File: src/rtl/pipe_stage_reg_if.sv
// pipe_stage_reg_if
//   Bundles every signal of one pipeline boundary except clock and reset:
//   the stage controls (en, flush), the incoming slot (*_i), the
//   write-back refresh source (wb_*) and the registered slot (*_n).
//
//   Modports:
//     master - upstream/hazard side: drives en, flush, *_i, wb_*; reads *_n
//     slave  - the pipeline register itself: reads en, flush, *_i, wb_*;
//              drives *_n
//
//   Handshake: there is no valid/ready pair at this boundary. en advances
//   the slot on a rising edge, flush turns it into a bubble and wins over
//   en. valid_i/valid_n only tag whether the slot holds a real
//   instruction; they never gate loading.
//
//   Parameters: DW operand/result width, AW register-index width,
//   TW hazard-counter width.
interface pipe_stage_reg_if #(
  parameter int DW = 32,
  parameter int AW = 5,
  parameter int TW = 2
);
  logic          en;
  logic          flush;

  logic          valid_i;
  logic [31:0]   ins_i;
  logic [31:0]   pc_i;
  logic [AW-1:0] a3_i;
  logic [TW-1:0] tuse_rs_i;
  logic [TW-1:0] tuse_rt_i;
  logic [TW-1:0] tnew_i;
  logic [DW-1:0] rd1_i;
  logic [DW-1:0] rd2_i;
  logic [DW-1:0] data_i;
  logic [DW-1:0] alu_i;

  logic          wb_we;
  logic [AW-1:0] wb_a3;
  logic [DW-1:0] wb_wd;

  logic          valid_n;
  logic [31:0]   ins_n;
  logic [31:0]   pc_n;
  logic [AW-1:0] a3_n;
  logic [TW-1:0] tuse_rs_n;
  logic [TW-1:0] tuse_rt_n;
  logic [TW-1:0] tnew_n;
  logic [DW-1:0] rd1_n;
  logic [DW-1:0] rd2_n;
  logic [DW-1:0] data_n;
  logic [DW-1:0] alu_n;

  modport master (
    output en, flush,
    output valid_i, ins_i, pc_i, a3_i, tuse_rs_i, tuse_rt_i, tnew_i,
    output rd1_i, rd2_i, data_i, alu_i,
    output wb_we, wb_a3, wb_wd,
    input  valid_n, ins_n, pc_n, a3_n, tuse_rs_n, tuse_rt_n, tnew_n,
    input  rd1_n, rd2_n, data_n, alu_n
  );

  modport slave (
    input  en, flush,
    input  valid_i, ins_i, pc_i, a3_i, tuse_rs_i, tuse_rt_i, tnew_i,
    input  rd1_i, rd2_i, data_i, alu_i,
    input  wb_we, wb_a3, wb_wd,
    output valid_n, ins_n, pc_n, a3_n, tuse_rs_n, tuse_rt_n, tnew_n,
    output rd1_n, rd2_n, data_n, alu_n
  );
endinterface

File: src/rtl/pipe_stage_reg.sv
// pipe_stage_reg
//   Inter-stage pipeline register of the five-stage MIPS core (D/E/M/W).
//   Carries instruction, PC, destination register, Tuse/Tnew hazard
//   counters, two operands and two result words to the next stage.
//
//   Ports:
//     clk    - rising-edge clock
//     reset  - asynchronous, active-low; forces the bubble value
//     bus    - pipe_stage_reg_if.slave (en, flush, *_i, wb_*, *_n)
//
//   Per-edge priority: reset > flush > en > hold.
//   Bubble: valid=0, ins/pc/a3=0, tuse_rs/tuse_rt all-ones (no use),
//   tnew=0, operands/results 0.
//   Load: plain fields copy; each counter loads max(c_i - DEC, 0).
//
//   Optional feature, macro PIPE_STAGE_REG_REFRESH_EN:
//     while holding a valid slot, a write-back to rs/rt (index != 0)
//     replaces the held rd1/rd2 so a stalled instruction does not keep a
//     stale operand. Without the macro the wb_* inputs are ignored.
module pipe_stage_reg #(
  parameter int DW  = 32,
  parameter int AW  = 5,
  parameter int TW  = 2,
  parameter int DEC = 1
) (
  input logic             clk,
  input logic             reset,
  pipe_stage_reg_if.slave bus
);

  localparam logic [TW-1:0] DEC_T = TW'(DEC);

  // Saturating decrement: never wraps below zero to all-ones.
  function automatic logic [TW-1:0] sat(input logic [TW-1:0] c);
    logic [TW-1:0] r;
    if (c < DEC_T) r = '0;
    else           r = c - DEC_T;
    return r;
  endfunction

  logic          valid_q;
  logic [31:0]   ins_q;
  logic [31:0]   pc_q;
  logic [AW-1:0] a3_q;
  logic [TW-1:0] tuse_rs_q;
  logic [TW-1:0] tuse_rt_q;
  logic [TW-1:0] tnew_q;
  logic [DW-1:0] rd1_q;
  logic [DW-1:0] rd2_q;
  logic [DW-1:0] data_q;
  logic [DW-1:0] alu_q;

  // Refresh hits for the held slot; constant 0 when the feature is off.
  logic hit_rs;
  logic hit_rt;

`ifdef PIPE_STAGE_REG_REFRESH_EN
  logic [AW-1:0] rs_idx;
  logic [AW-1:0] rt_idx;
  logic          wb_live;

  assign rs_idx  = AW'(ins_q[25:21]);
  assign rt_idx  = AW'(ins_q[20:16]);
  // Register 0 is never a real write-back target.
  assign wb_live = valid_q && bus.wb_we && (bus.wb_a3 != '0);
  assign hit_rs  = wb_live && (bus.wb_a3 == rs_idx);
  assign hit_rt  = wb_live && (bus.wb_a3 == rt_idx);
`else
  assign hit_rs  = 1'b0;
  assign hit_rt  = 1'b0;
`endif

  always_ff @(posedge clk or negedge reset) begin
    if (!reset) begin
      valid_q   <= 1'b0;
      ins_q     <= '0;
      pc_q      <= '0;
      a3_q      <= '0;
      tuse_rs_q <= '1;
      tuse_rt_q <= '1;
      tnew_q    <= '0;
      rd1_q     <= '0;
      rd2_q     <= '0;
      data_q    <= '0;
      alu_q     <= '0;
    end else if (bus.flush) begin
      valid_q   <= 1'b0;
      ins_q     <= '0;
      pc_q      <= '0;
      a3_q      <= '0;
      tuse_rs_q <= '1;
      tuse_rt_q <= '1;
      tnew_q    <= '0;
      rd1_q     <= '0;
      rd2_q     <= '0;
      data_q    <= '0;
      alu_q     <= '0;
    end else if (bus.en) begin
      valid_q   <= bus.valid_i;
      ins_q     <= bus.ins_i;
      pc_q      <= bus.pc_i;
      a3_q      <= bus.a3_i;
      tuse_rs_q <= sat(bus.tuse_rs_i);
      tuse_rt_q <= sat(bus.tuse_rt_i);
      tnew_q    <= sat(bus.tnew_i);
      rd1_q     <= bus.rd1_i;
      rd2_q     <= bus.rd2_i;
      data_q    <= bus.data_i;
      alu_q     <= bus.alu_i;
    end else begin
      // Hold; only the operands may be refreshed from write-back.
      if (hit_rs) rd1_q <= bus.wb_wd;
      if (hit_rt) rd2_q <= bus.wb_wd;
    end
  end

  assign bus.valid_n   = valid_q;
  assign bus.ins_n     = ins_q;
  assign bus.pc_n      = pc_q;
  assign bus.a3_n      = a3_q;
  assign bus.tuse_rs_n = tuse_rs_q;
  assign bus.tuse_rt_n = tuse_rt_q;
  assign bus.tnew_n    = tnew_q;
  assign bus.rd1_n     = rd1_q;
  assign bus.rd2_n     = rd2_q;
  assign bus.data_n    = data_q;
  assign bus.alu_n     = alu_q;

endmodule
File: src/flat_wrapper.sv
// flat-port wrapper written by rule: the top's interface ports become plain ports
module pipe_stage_reg_flat 
#(
  parameter int DW  = 32,
  parameter int AW  = 5,
  parameter int TW  = 2,
  parameter int DEC = 1
)
  (clk, reset, bus_en, bus_flush, bus_valid_i, bus_ins_i, bus_pc_i, bus_a3_i, bus_tuse_rs_i, bus_tuse_rt_i, bus_tnew_i, bus_rd1_i, bus_rd2_i, bus_data_i, bus_alu_i, bus_wb_we, bus_wb_a3, bus_wb_wd, bus_valid_n, bus_ins_n, bus_pc_n, bus_a3_n, bus_tuse_rs_n, bus_tuse_rt_n, bus_tnew_n, bus_rd1_n, bus_rd2_n, bus_data_n, bus_alu_n);
  pipe_stage_reg_if #(.DW(DW), .AW(AW), .TW(TW)) bus_i ();
  input logic clk;
  input logic reset;
  input wire logic [$bits(bus_i.en)-1:0] bus_en;
  input wire logic [$bits(bus_i.flush)-1:0] bus_flush;
  input wire logic [$bits(bus_i.valid_i)-1:0] bus_valid_i;
  input wire logic [$bits(bus_i.ins_i)-1:0] bus_ins_i;
  input wire logic [$bits(bus_i.pc_i)-1:0] bus_pc_i;
  input wire logic [$bits(bus_i.a3_i)-1:0] bus_a3_i;
  input wire logic [$bits(bus_i.tuse_rs_i)-1:0] bus_tuse_rs_i;
  input wire logic [$bits(bus_i.tuse_rt_i)-1:0] bus_tuse_rt_i;
  input wire logic [$bits(bus_i.tnew_i)-1:0] bus_tnew_i;
  input wire logic [$bits(bus_i.rd1_i)-1:0] bus_rd1_i;
  input wire logic [$bits(bus_i.rd2_i)-1:0] bus_rd2_i;
  input wire logic [$bits(bus_i.data_i)-1:0] bus_data_i;
  input wire logic [$bits(bus_i.alu_i)-1:0] bus_alu_i;
  input wire logic [$bits(bus_i.wb_we)-1:0] bus_wb_we;
  input wire logic [$bits(bus_i.wb_a3)-1:0] bus_wb_a3;
  input wire logic [$bits(bus_i.wb_wd)-1:0] bus_wb_wd;
  output wire logic [$bits(bus_i.valid_n)-1:0] bus_valid_n;
  output wire logic [$bits(bus_i.ins_n)-1:0] bus_ins_n;
  output wire logic [$bits(bus_i.pc_n)-1:0] bus_pc_n;
  output wire logic [$bits(bus_i.a3_n)-1:0] bus_a3_n;
  output wire logic [$bits(bus_i.tuse_rs_n)-1:0] bus_tuse_rs_n;
  output wire logic [$bits(bus_i.tuse_rt_n)-1:0] bus_tuse_rt_n;
  output wire logic [$bits(bus_i.tnew_n)-1:0] bus_tnew_n;
  output wire logic [$bits(bus_i.rd1_n)-1:0] bus_rd1_n;
  output wire logic [$bits(bus_i.rd2_n)-1:0] bus_rd2_n;
  output wire logic [$bits(bus_i.data_n)-1:0] bus_data_n;
  output wire logic [$bits(bus_i.alu_n)-1:0] bus_alu_n;
  assign bus_i.en = bus_en;
  assign bus_i.flush = bus_flush;
  assign bus_i.valid_i = bus_valid_i;
  assign bus_i.ins_i = bus_ins_i;
  assign bus_i.pc_i = bus_pc_i;
  assign bus_i.a3_i = bus_a3_i;
  assign bus_i.tuse_rs_i = bus_tuse_rs_i;
  assign bus_i.tuse_rt_i = bus_tuse_rt_i;
  assign bus_i.tnew_i = bus_tnew_i;
  assign bus_i.rd1_i = bus_rd1_i;
  assign bus_i.rd2_i = bus_rd2_i;
  assign bus_i.data_i = bus_data_i;
  assign bus_i.alu_i = bus_alu_i;
  assign bus_i.wb_we = bus_wb_we;
  assign bus_i.wb_a3 = bus_wb_a3;
  assign bus_i.wb_wd = bus_wb_wd;
  assign bus_valid_n = bus_i.valid_n;
  assign bus_ins_n = bus_i.ins_n;
  assign bus_pc_n = bus_i.pc_n;
  assign bus_a3_n = bus_i.a3_n;
  assign bus_tuse_rs_n = bus_i.tuse_rs_n;
  assign bus_tuse_rt_n = bus_i.tuse_rt_n;
  assign bus_tnew_n = bus_i.tnew_n;
  assign bus_rd1_n = bus_i.rd1_n;
  assign bus_rd2_n = bus_i.rd2_n;
  assign bus_data_n = bus_i.data_n;
  assign bus_alu_n = bus_i.alu_n;
  pipe_stage_reg #(.DW(DW), .AW(AW), .TW(TW), .DEC(DEC)) u_core (.clk(clk), .reset(reset), .bus(bus_i));
endmodule
File: config.mk
export PLATFORM = ihp-sg13g2
export DESIGN_NAME = pipe_stage_reg_flat
export DESIGN_NICKNAME = d
export VERILOG_FILES = /design/src/rtl/pipe_stage_reg_if.sv /design/src/rtl/pipe_stage_reg.sv /design/src/flat_wrapper.sv
export SDC_FILE = /design/constraint.sdc
export NUM_CORES = 1
export LEC_CHECK = 0
export CAP_MARGIN = 10
export CORE_MARGIN = 20
export CORE_UTILIZATION = 65
export DETAILED_ROUTE_END_ITERATION = 16
export DONT_BUFFER_PORTS = 1
export PLACE_DENSITY = 0.87
export SLEW_MARGIN = 20
export SYNTH_ARGS = -nofsm -noshare
export SYNTH_HDL_FRONTEND = slang
export SYNTH_SLANG_ARGS = --single-unit
File: constraint.sdc
create_clock -name clk -period 1.9 [get_ports clk]
set_input_delay 0.38 -clock clk [delete_from_list [all_inputs] [get_ports clk]]
set_output_delay 0.38 -clock clk [all_outputs]
set_load 0.01 [all_outputs]
File: ihp-sg13g2_excerpts/config.mk
# Excerpt of ihp-sg13g2/config.mk
# A value set with ?= is a default, which the design's own settings replace.
export DONT_USE_CELLS += \
sg13g2_lgcp_1 \
sg13g2_sighold \
sg13g2_slgcp_1 \
sg13g2_dfrbp_2
export IO_PLACER_V ?= Metal2
export IO_PLACER_H ?= Metal3
export CORE_MARGIN ?= 17.5
export PLACE_DENSITY ?= 0.65
export MIN_ROUTING_LAYER    ?= Metal2
export MAX_ROUTING_LAYER    ?= Metal5
File: ihp-sg13g2_excerpts/tech.lef
# Excerpt of ihp-sg13g2/lef/sg13g2_tech.lef
LAYER Metal1
  TYPE ROUTING ;
  DIRECTION HORIZONTAL ;
  PITCH 0.42 ;
  WIDTH 0.16 ;
END Metal1
LAYER Metal2
  TYPE ROUTING ;
  DIRECTION VERTICAL ;
  PITCH 0.48 ;
  WIDTH 0.20 ;
END Metal2
LAYER Metal3
  TYPE ROUTING ;
  DIRECTION HORIZONTAL ;
  PITCH 0.42 ;
  WIDTH 0.20 ;
END Metal3
LAYER Metal4
  TYPE ROUTING ;
  DIRECTION VERTICAL ;
  PITCH 0.48 ;
  WIDTH 0.20 ;
END Metal4
LAYER Metal5
  TYPE ROUTING ;
  DIRECTION HORIZONTAL ;
  PITCH 0.42 ;
  WIDTH 0.20 ;
END Metal5
# Excerpt of ihp-sg13g2/lef/sg13g2_stdcell.lef
SITE CoreSite
  CLASS CORE ;
  SIZE 0.48 BY 3.78 ;
END CoreSite
File: ihp-sg13g2_excerpts/setRC.tcl
# Excerpt of ihp-sg13g2/setRC.tcl
# kohm/um and pF/um, for estimates until the routed wires are extracted.
set_layer_rc -layer Metal2 -resistance 2.53519E-03 -capacitance 1.69121E-04
set_layer_rc -layer Metal3 -resistance 1.54329E-03 -capacitance 1.82832E-04
set_layer_rc -layer Metal4 -resistance 6.31424E-04 -capacitance 1.66454E-04
set_layer_rc -layer Metal5 -resistance 6.84051E-04 -capacitance 8.57431E-05
set_wire_rc -signal -resistance 2.07259E-03 -capacitance 1.73072E-04
set_wire_rc -clock -resistance 2.48603E-03 -capacitance 1.44812E-04
File: ihp-sg13g2_excerpts/cells.lib
/* Parts of the Liberty data used for synthesis and timing (excerpt, values as in the source). It
   holds, for a selection of cell families, the type with the most total area after synthesis (run
   1). It also covers part of the worst setup path after layout (run 1). Delay tables are given for
   some arcs of that path. Other cells, attributes and tables are omitted. */
/* ihp-sg13g2/lib/sg13g2_stdcell_typ_1p20V_25C.lib */
library (sg13g2_stdcell_typ_1p20V_25C) {
  delay_model : table_lookup;
  capacitive_load_unit (1,pf);
  leakage_power_unit : "1pW";
  time_unit : "1ns";
  voltage_unit : "1V";
  nom_temperature : 25;
  nom_voltage : 1.2;
  operating_conditions (sg13g2_stdcell_typ_1p20V_25C) {
    process : 1;
    temperature : 25;
    voltage : 1.2;
  }
  lu_table_template (TIMING_DELAY_7x7ds1) {
    variable_1 : input_net_transition;
    variable_2 : total_output_net_capacitance;
  }
  cell (sg13g2_a21oi_2) {
    area : 14.5152;
    cell_leakage_power : 228.946;
    pin (Y) {
      direction : "output";
      function : "!((A1*A2)+B1)";
      max_capacitance : 0.6;
    }
    pin (A1) {
      direction : "input";
      capacitance : 0.00581304;
      rise_capacitance : 0.00575811;
      fall_capacitance : 0.00586796;
    }
    pin (A2) {
      direction : "input";
      capacitance : 0.00608028;
      rise_capacitance : 0.00617136;
      fall_capacitance : 0.0059892;
    }
    pin (B1) {
      direction : "input";
      capacitance : 0.00564011;
      rise_capacitance : 0.00578165;
      fall_capacitance : 0.00549856;
    }
  }
  cell (sg13g2_and3_1) {
    area : 12.7008;
    cell_leakage_power : 146.662;
    pin (X) {
      direction : "output";
      function : "(A*B*C)";
      max_capacitance : 0.3;
    }
    pin (A) {
      direction : "input";
      capacitance : 0.00253572;
      rise_capacitance : 0.0025286;
      fall_capacitance : 0.00254283;
    }
    pin (B) {
      direction : "input";
      capacitance : 0.00251441;
      rise_capacitance : 0.00255653;
      fall_capacitance : 0.00247229;
    }
    pin (C) {
      direction : "input";
      capacitance : 0.00252248;
      rise_capacitance : 0.00257661;
      fall_capacitance : 0.00246835;
    }
  }
  cell (sg13g2_buf_16) {
    area : 45.36;
    cell_leakage_power : 1385.39;
    pin (X) {
      direction : "output";
      function : "A";
      max_capacitance : 4.8;
    }
    pin (A) {
      direction : "input";
      capacitance : 0.0170499;
      rise_capacitance : 0.0173358;
      fall_capacitance : 0.016764;
    }
  }
  cell (sg13g2_dfrbpq_1) {
    area : 48.9888;
    cell_leakage_power : 510.516;
    pin (Q) {
      direction : "output";
      function : "IQ";
      max_capacitance : 0.3;
      timing () {
        related_pin : "CLK";
        timing_sense : non_unate;
        timing_type : rising_edge;
        cell_fall (TIMING_DELAY_7x7ds1) {
          index_1 ("0.0186, 0.0966, 0.174, 0.3294, 0.6408, 1.263, 2.5074");
          index_2 ("0.001, 0.0234, 0.039, 0.0648, 0.108, 0.18, 0.3");
          values ( \
            "0.154285, 0.209118, 0.243731, 0.300859, 0.396453, 0.555453, 0.820278", \
            "0.191894, 0.246853, 0.281603, 0.338701, 0.434144, 0.593605, 0.857955", \
            "0.217177, 0.272107, 0.306819, 0.363899, 0.459339, 0.618299, 0.883161", \
            "0.253708, 0.308658, 0.343414, 0.400468, 0.495945, 0.654813, 0.919667", \
            "0.304544, 0.359502, 0.394272, 0.451322, 0.546755, 0.705678, 0.97054", \
            "0.373717, 0.428682, 0.463415, 0.520528, 0.615938, 0.774976, 1.03977", \
            "0.460282, 0.51517, 0.549932, 0.607023, 0.702482, 0.861511, 1.12629" \
          );
        }
      }
    }
    pin (CLK) {
      direction : "input";
      capacitance : 0.00276968;
      rise_capacitance : 0.00296935;
      fall_capacitance : 0.00253673;
    }
    pin (D) {
      direction : "input";
      capacitance : 0.00141962;
      rise_capacitance : 0.00140953;
      fall_capacitance : 0.00142972;
    }
    pin (RESET_B) {
      direction : "input";
      capacitance : 0.00508666;
      rise_capacitance : 0.00509659;
      fall_capacitance : 0.00507838;
    }
    ff (IQ,IQN) {
      clear : "RESET_B'";
      clocked_on : "CLK";
      next_state : "D";
    }
  }
  cell (sg13g2_inv_1) {
    area : 5.4432;
    pin (Y) {
      direction : "output";
      function : "!(A)";
      max_capacitance : 0.3;
      timing () {
        related_pin : "A";
        timing_sense : negative_unate;
        timing_type : combinational;
        cell_rise (TIMING_DELAY_7x7ds1) {
          index_1 ("0.0186, 0.0966, 0.174, 0.3294, 0.6408, 1.263, 2.5074");
          index_2 ("0.001, 0.0234, 0.039, 0.0648, 0.108, 0.18, 0.3");
          values ( \
            "0.0205647, 0.0848969, 0.128137, 0.199515, 0.318905, 0.518173, 0.849492", \
            "0.0398334, 0.127379, 0.172342, 0.243951, 0.363448, 0.563548, 0.894211", \
            "0.0494593, 0.16103, 0.211237, 0.285953, 0.405855, 0.604919, 0.93662", \
            "0.06145, 0.213087, 0.276414, 0.363301, 0.491278, 0.693125, 1.02497", \
            "0.0755205, 0.288689, 0.374069, 0.487653, 0.64212, 0.86334, 1.20383", \
            "0.0904964, 0.386189, 0.508826, 0.663145, 0.869187, 1.1435, 1.52963", \
            "0.103076, 0.507299, 0.680755, 0.904929, 1.19043, 1.56201, 2.05537" \
          );
        }
      }
    }
    pin (A) {
      direction : "input";
      capacitance : 0.00286745;
      rise_capacitance : 0.0029192;
      fall_capacitance : 0.00281571;
    }
  }
  cell (sg13g2_nand2b_1) {
    area : 9.072;
    cell_leakage_power : 128.618;
    pin (Y) {
      direction : "output";
      function : "!(!A_N*B)";
      max_capacitance : 0.3;
    }
    pin (A_N) {
      direction : "input";
      capacitance : 0.00224218;
      rise_capacitance : 0.0022721;
      fall_capacitance : 0.00221226;
    }
    pin (B) {
      direction : "input";
      capacitance : 0.00302537;
      rise_capacitance : 0.00314371;
      fall_capacitance : 0.00290704;
    }
  }
}
======== The excerpt's cells in the synthesized netlist (run 1) ========
cells by type
  cell type                      number  total area (um^2)
  dfrbpq_1                       204     9993.7
  nand2b_1                       200     1814.4
  a21oi_2                        100     1451.5
  buf_16                         16      725.8
  and3_1                         4       50.8
  inv_1                          5       27.2
  types not in the excerpt (12)  361     3496.3
  all cells                      890     17559.8

======== Cell delays on the worst setup path of the routed design (run 1) ========
Loads are pin plus wire capacitance. Wire resistance can move a delay away from a plain table lookup.
start of the path
  kind .................................... register -> output
  clock arrival at the launching flip-flop .. 0.2928 ns
arcs
  cell type  pins      transitions   input wire delay (ns)  slew at the input (ns)  fanout  load (pF)  arc delay (ns)
  dfrbpq_1   CLK -> Q  rise -> fall  0.0000                 0.0261                  2       0.0076     0.1741
  inv_1      A -> Y    fall -> rise  0.0000                 0.0324                  1       0.0230     0.0908
end of the path
  arrival ................................. 0.5585 ns
  required time ........................... 1.5200 ns
  path slack .............................. 0.9615 ns

==> results of run 1 <==
worst min path at each step:
stage	startpoint	to	slack [ns]
3_3_place_gp	u_core.bus.tuse_rs_n[1]	u_core.bus.tuse_rs_n[1]	0.31
3_5_place_dp	u_core.bus.tuse_rt_n[1]	u_core.bus.tuse_rt_n[1]	0.32
5_1_grt	bus_data_i[2]	u_core.bus.data_n[2]	0.16
4_1_cts	bus_data_i[2]	u_core.bus.data_n[2]	0.17
6_report	bus_flush	u_core.bus.alu_n[8]	0.16
2_1_floorplan	u_core.bus.tnew_n[0]	u_core.bus.tnew_n[0]	0.30
per-stage QoR:
step	setup WS, ns	area (um2)	power [uW]	utilization [%]	std cells
3_3_place_gp	0.979	16200	6550	62.0	821
3_5_place_dp	0.916	16200	6580	62.0	821
4_1_cts	0.947	17600	10100	67.4	855
6_report	0.962	17600	10100	67.4	855
2_1_floorplan	0.987	17600	6670	-	890
5_1_grt	0.913	17600	10300	67.4	855
report_power, final:
group	total (uW)	switching (uW)	internal (uW)
Combinational	289	111	177
Clock	3550	1220	2330
Sequential	6250	175	6070
kinds of logic (layout without fill, tap and decap cells):
kind of cell	Yosys count	count (layout)	synth area share, %
flops	204	204	56.9
simple gates	412	412	21.5
buf+inv	74	39	8.14
compound gates	200	200	13.4
cells in the final DEF, fill, tap and decap left out:
master and instances:
dfrbpq_1 204, nand2b_1 200, a21oi_1 100, nand2_2 100, a21oi_2 100, nand2_1 98, buf_16 28, inv_1 5
buf_8 5, and3_1 4, nand3b_1 3, or2_1 2, nor2_1 2, nor3_2 2, nand3_1 1, inv_4 1
flip-flops by register name, indices dropped and copies added (netlist names):
name	count
u_core.bus.data_n	32
u_core.bus.pc_n	32
u_core.bus.rd1_n	32
u_core.bus.tuse_rt_n	2
u_core.bus.alu_n	32
u_core.bus.tnew_n	2
u_core.bus.valid_n	1
u_core.bus.tuse_rs_n	2
u_core.bus.rd2_n	32
u_core.bus.a3_n	5
u_core.bus.ins_n	32
per-layer routing:
metal / global-route usage, % / up-vias / part of all wire, %
Metal5: 0 / - / 0
Metal4: 0.127 / 0 / 2.7
Metal3: 18.0 / 143 / 46
Metal2: 28.5 / 2952 / 51
Metal1: - / 2960 / -
cell type report:
cell class              count  share of cell area (%)
clock inverters             1                  0.0620
flip-flops and latches    204                    56.9
inverters                   5                   0.155
clock buffers              33                    7.91
multi-input cells         612                    35.0
==> metrics, run 1 <==
status complete, no violations; max-fanout violation count 0; Final Hold Vio Count 0; initial DRC count 467; Post-Synthesis Cell Area roughly 18000 um2; routed wl Metal3 between 15000 and 20000 um; Multi-input gate area roughly 6100 um2; max incr delay on CP approximately 0.17 ns; Startpoint Class flip-flop; Starting Density between 60% and 70%; minimum clock period between 0.9 and 1 ns; WL Metal2 19300 um; Fmax ~1.1 GHz; Critical path origin u_core.bus.tuse_rt_n[1]; vias per std cell roughly 7.1; number of max-cap violations 0; die height between 200 and 250 um; Clock Root Buffer buf_8; P_leak 0.662 uW; DRC viols 0; cts hold-fix bufs 0; kind of critical path reg -> out; Max clock buf depth 3; arrival time at the worst endpoint approximately 0.56 ns; Die W 204 um; Tapcells 0; total negative slack 0 ns; Seq. cell area 9990 um2; gr ovfl total 0; first-pass GRT wire length ~53000 um; initial antenna violation count 0; post-CTS setup buffers 0; Antenna Cells 0; CTS buffer count 31; Fillers roughly 1100; Slew headroom between 80% and 90%; layout cell share with drive strength beyond 1 between 20 and 30%; PwrDens around 570 nW/um2; reg-to-reg slack, setup between 1 and 1.5 ns; Routed Wire Length roughly 38000 um; Stages on worst setup path 1; top-area cell type share of the netlist area ~57%; Critical Path End Type output port; CP top delay family flip-flops; Final period util between 40 and 50%; via count of the first global-routing pass 6015; Layout area overhead -0.0209%; most frequent cell after synthesis dfrbpq_1; dominant synthesized flop cell dfrbpq_1; Setup violations, final 0; TritonCTS clock tree done; post-synthesis register bit count slightly above 200; Peak VDD IR roughly 11 mV; area leader, netlist dfrbpq_1; slowest cell on the critical path dfrbpq_1; wire length per cell ~44 um; syn_nets 1136; synth warn 1; nets between 1000 and 1500; RSZ-0062 raised after global routing false; CTS clk-pin slew, worst paths about 0.030 ns; r2r startpoint u_core.bus.data_n[20]; CP Cell Sequence inv_1; sequential area share after synthesis a little under three fifths; top cells by area, synth dfrbpq_1, nand2b_1, a21oi_2; Critical path buffers and inverters 1; DRT antenna net count 0; r2r endpoint u_core.bus.data_n[20]; IO Pins 450; Post-Synthesis Cells 890; IO Port Bufs 0; Clock Skew 0 ns; FP Rows 42; Worst setup endpoint bus_tuse_rt_n[1]; All-Layer GR Usage between 10 and 15%; RD Place Congestion 0.647; syn_area_per_cell between 15 and 20 um2; Commonest cells post-synth dfrbpq_1, nand2b_1, a21oi_1, a21oi_2, nand2_2; DR pass1 iterations 5; largest net degree at the start of global routing around 400; r2r worst-path depth 2; Via Count just over 6000; die area 41800 um2; worst min path class in -> reg; hold slack approximately 0.16 ns; CP required between 1.5 and 2 ns; Sink Count between 200 and 250; fin. max-slew vios 0; core area around 26000 um2; HPWL Detailed between 20000 and 30000 um; Unique masters post-synth 18; H-tree depth 2; PostCTS Resize Cnt 0; Hold Path Stages 1; worst skew pair latency 0.29 ns; critical path peak fanout 2; routed wl Metal4 about 1000 um; Worst Tran Pin Value about 0.42 ns
Note: power is estimated with default switching activity, not from simulation.
==> run 2: changes to the inputs <==
--- a/config.mk
+++ b/config.mk
@@ -7,10 +7,10 @@
 export LEC_CHECK = 0
 export CAP_MARGIN = 10
 export CORE_MARGIN = 20
-export CORE_UTILIZATION = 65
+export CORE_UTILIZATION = 62
 export DETAILED_ROUTE_END_ITERATION = 16
 export DONT_BUFFER_PORTS = 1
-export PLACE_DENSITY = 0.87
+export PLACE_DENSITY = 0.84
 export SLEW_MARGIN = 20
 export SYNTH_ARGS = -nofsm -noshare
 export SYNTH_HDL_FRONTEND = slang
==> constraint.sdc (replaced) <==
create_clock -name clk -period 0.92 [get_ports clk]
set_input_delay 0.184 -clock clk [delete_from_list [all_inputs] [get_ports clk]]
set_output_delay 0.184 -clock clk [all_outputs]
set_load 0.01 [all_outputs]
==> metrics, run 2 (synthesis results as in run 1) <==
Critical path buffers and inverters 1; H-tree depth 2; CTS buffer count 31; Worst Tran Pin Value around 0.35 ns; core area 27300 um2; slowest cell on the critical path dfrbpq_1; CP required about 0.74 ns; RD Place Congestion 0.632; Sink Count 204; FP Rows 43; routed wl Metal3 19600 um; minimum clock period 0.756 ns; Starting Density 64.3%; routed wl Metal4 2760 um; max-fanout violation count 0; DRC viols 0; PwrDens about 1100 nW/um2; number of max-cap violations 0; IO Pins between 400 and 500; Layout area overhead 16.4%; IO Port Bufs 0; WL Metal2 23100 um; Final Worst Setup Slack around 0.16 ns; CP Cell Sequence inv_1; Antenna Cells 0; Via Count 7380; failing checks hold timing; All-Layer GR Usage between 10% and 20%; layout cell share with drive strength beyond 1 22.9%; gr ovfl total 0; arrival time at the worst endpoint approximately 0.57 ns; Critical Path End Type output port; Slew headroom 86.1%; initial DRC count 740; total negative slack 0 ns; DRT antenna net count 0; Fillers between 900 and 1000; wire length per cell roughly 44 um; critical path peak fanout 2; HPWL Detailed about 26000 um; CTS clk-pin slew, worst paths 0.03 ns; Clock Skew 0 ns; Startpoint Class flip-flop; Fmax about 1.3 GHz; most frequent cells in the layout dfrbpq_1, nand2b_1, dlygate4sd3_1; RSZ-0062 raised after global routing false; largest net degree at the start of global routing 409; nets 1277; Post-Place Cells around 820; P_leak between 0.6 and 0.7 uW; status finished, violations left; Routed Wire Length 45400 um; pre-CTS setup slack between 0.15 and 0.2 ns; Clock Root Buffer buf_8; Max clock buf depth 3; DR pass1 iterations 5; hold slack -0.0419 ns; fin. max-slew vios 0; die area 43400 um2; Tapcells 0; TritonCTS clock tree done; initial antenna violation count 0; first-pass GRT wire length 62000 um; Power, Total roughly 21000 uW; max incr delay on CP 0.19 ns; kind of critical path reg -> out; CP top delay family flip-flops; die height ~210 um; post-CTS setup buffers 0; Final period util about 80%; worst skew pair latency 0.29 ns; worst min path class in -> reg; most common cell after layout, fill and taps aside dfrbpq_1; final cell count without fillers 1032; Die W roughly 210 um; Setup violations, final 0; vias per std cell 7.15; via count of the first global-routing pass ~7000; Final Hold Vio Count 41; Peak VDD IR 10.4 mV
## run 2: changes by cell type in the layout (fill, tap and decap cells not counted)
cell           previous run  this run
dlygate4sd3_1             0       177
## run 2: per-stage QoR
step                      hold slack [ns]  instance area, um2  utilization, %
after floorplan                     0.281               17600               -
after global placement              0.284               16200            59.2
after detailed placement            0.287               16200            59.2
after CTS                        -0.00348               20400            74.6
after global routing             -0.00987               20400            74.9
final                             -0.0419               20400            74.9
## run 2: cell type report
cell class,count,area (um2),share of cell area (%)
Clock inverter,1,10.9,0.0532
Sequential cell,204,9990,48.9
Timing Repair Buffer,177,2890,14.1
Inverter,5,27.2,0.133
Multi-Input combinational cell,612,6140,30.0
Clock buffer,33,1390,6.79
## run 2: path summary, 6_finish.rpt
| kind | end | cells after the start | slack (ns) | from |
|---|---|---|---|---|
| max | bus_tuse_rt_n[1] | 1 | 0.16 | u_core.bus.tuse_rt_n[1] |
| min | u_core.bus.rd2_n[31] | 1 | -0.04 | bus_flush |
| max reg2reg | u_core.bus.alu_n[20] | 2 | 0.28 | u_core.bus.alu_n[20] |
| min reg2reg | u_core.bus.tuse_rt_n[1] | 2 | 0.33 | u_core.bus.tuse_rt_n[1] |
| max in group asynchronous | u_core.bus.alu_n[3] | 0 | 0.73 | reset |
| min in group asynchronous | u_core.bus.rd1_n[13] | 0 | 0.01 | reset |
## run 2: repair_timing
action / CTS / global route
hold buffers: 172 / 6
hold endpoints to repair: 180 / 6
setup endpoints to repair: 0 / 1
gates resized for setup: 0 / 0
## run 2: per-layer routing
metal	track usage, %	share of wire [%]	vias to the layer above
Metal1	-	-	3325
Metal2	33.7	51	3721
Metal3	18.8	43	334
Metal4	1.07	6.1	0
Metal5	0	0	-
## run 2: where the power goes
group | internal (uW) | total (uW) | switching [uW]
combinational | 765 | 1160 | 392
sequential | 12500 | 12900 | 379
clock | 4800 | 7420 | 2610
==> run 3: changes to the inputs <==
==> constraint.sdc (replaced) <==
create_clock -name clk -period 0.8 [get_ports clk]
set_input_delay 0.16 -clock clk [delete_from_list [all_inputs] [get_ports clk]]
set_output_delay 0.16 -clock clk [all_outputs]
set_load 0.01 [all_outputs]
==> metrics, run 3 (synthesis results as in run 1) <==
Worst setup endpoint bus_tuse_rt_n[1]; Critical path origin u_core.bus.tuse_rt_n[1]; Final Hold Vio Count 22; Startpoint Class flip-flop; reg-to-reg slack, setup 0.16 ns; max incr delay on CP between 0.15 and 0.2 ns; arrival time at the worst endpoint 0.55 ns; IO Port Bufs 0; r2r startpoint u_core.bus.alu_n[22]; max-fanout violation count 0; Tapcells 0; die area between 40000 and 50000 um2; wire length per cell around 44 um; Layout area overhead 18.3%; fin. max-slew vios 0; first-pass GRT wire length approximately 60000 um; Worst Tran Pin Value 0.551 ns; minimum clock period between 0.7 and 0.8 ns; slowest cell on the critical path dfrbpq_1; r2r worst-path depth 2; failing checks hold timing; via count of the first global-routing pass between 7000 and 8000; Starting Density 64.3%; CP required approximately 0.64 ns; most frequent cells in the layout dfrbpq_1, nand2b_1, dlygate4sd3_1; kind of critical path reg -> out; Clock Root Buffer buf_8; Peak VDD IR approximately 25 mV; Sink Count roughly 200; final cell count without fillers 1052; Critical Path End Type output port; gr ovfl total 0; critical path peak fanout 2; Critical path buffers and inverters 1; HPWL Detailed roughly 26000 um; Max clock buf depth 3; vias per std cell 7.24; most common cell after layout, fill and taps aside dfrbpq_1; DR pass1 iterations 5; largest net degree at the start of global routing 409; Post-Place Cells roughly 820; initial DRC count approximately 840; nets about 1300; RD Place Congestion approximately 0.63; CP top delay family flip-flops; pre-CTS setup slack around 0.074 ns; DRT antenna net count 0; Routed Wire Length 46300 um; die height about 210 um; FP Rows 43; Die W approximately 210 um; worst skew pair latency between 0.2 and 0.3 ns; IO Pins 450; initial antenna violation count 0; Fmax 1.40 GHz; H-tree depth 2; hold slack -0.0364 ns; TritonCTS clock tree done; r2r endpoint u_core.bus.alu_n[22]; Final Worst Setup Slack around 0.086 ns; Clock Skew 0 ns; Stages on worst setup path 1; CP Cell Sequence inv_1; Final period util around nine tenths; Via Count approximately 7600; Setup violations, final 0; post-CTS setup buffers 0; worst min path class in -> reg; PwrDens 1190 nW/um2; All-Layer GR Usage about an eighth; Slew headroom between 70% and 80%; layout cell share with drive strength beyond 1 roughly 22%; core area about 27000 um2; status finished, violations left; Antenna Cells 0; P_leak about 0.63 uW; number of max-cap violations 0; CTS buffer count 31; DRC viols 0; CTS clk-pin slew, worst paths roughly 0.030 ns
==> run 3: report_power, final <==
group	internal [uW]	switching, uW
Clock	5530	2990
Combinational	943	474
Sequential	14400	440
==> run 3: timing repair <==
| item | CTS | global route |
|---|---|---|
| endpoints found under the setup margin | 0 | 0 |
| hold buffers | 172 | 25 |
| gates resized for setup | 0 | 0 |
| endpoints found under the hold margin | 199 | 25 |
==> run 3: routing by layer <==
metal | GRT usage (%) | part of all wire, % | wire length, um | up-vias
Metal5 | 0 | 0.058 | 27 | -
Metal4 | 1.22 | 6.3 | 2920 | 9
Metal3 | 18.7 | 43 | 19900 | 378
Metal2 | 33.3 | 51 | 23400 | 3859
Metal1 | - | - | - | 3366
==> run 3: worst min path at each step <==
stage / from / to / slack (ns) / cells after the start
6_report: bus_flush / u_core.bus.data_n[21] / -0.04 / 1
5_1_grt: bus_flush / u_core.bus.data_n[21] / -0.04 / 1
4_1_cts: bus_alu_i[25] / u_core.bus.alu_n[25] / -0.03 / 2
3_5_place_dp: bus_data_i[8] / u_core.bus.data_n[8] / 0.26 / 2
3_3_place_gp: bus_rd1_i[13] / u_core.bus.rd1_n[13] / 0.26 / 2
2_1_floorplan: reset / u_core.bus.a3_n[0] / 0.26 / 0
==> run 3: cell type report <==
| type | instances | area (um2) |
|---|---|---|
| Sequential cell | 204 | 9990 |
| Fill cell | 890 | 6530 |
| Multi-Input combinational cell | 612 | 6140 |
| Timing Repair Buffer | 197 | 3220 |
| Clock buffer | 33 | 1390 |
| Inverter | 5 | 27.2 |
| Clock inverter | 1 | 10.9 |
==> run 3: stage by stage <==
step	util, %	instance area, um2	total power, uW	TNS [ns]	hold WS [ns]
2_1_floorplan	-	17600	15800	0	0.257
3_3_place_gp	59.2	16200	15600	0	0.261
3_5_place_dp	59.2	16200	15600	0	0.263
4_1_cts	74.6	20400	24500	0	-0.0289
5_1_grt	76.1	20800	25300	-0.0108	-0.0353
6_report	76.1	20800	24800	0	-0.0364
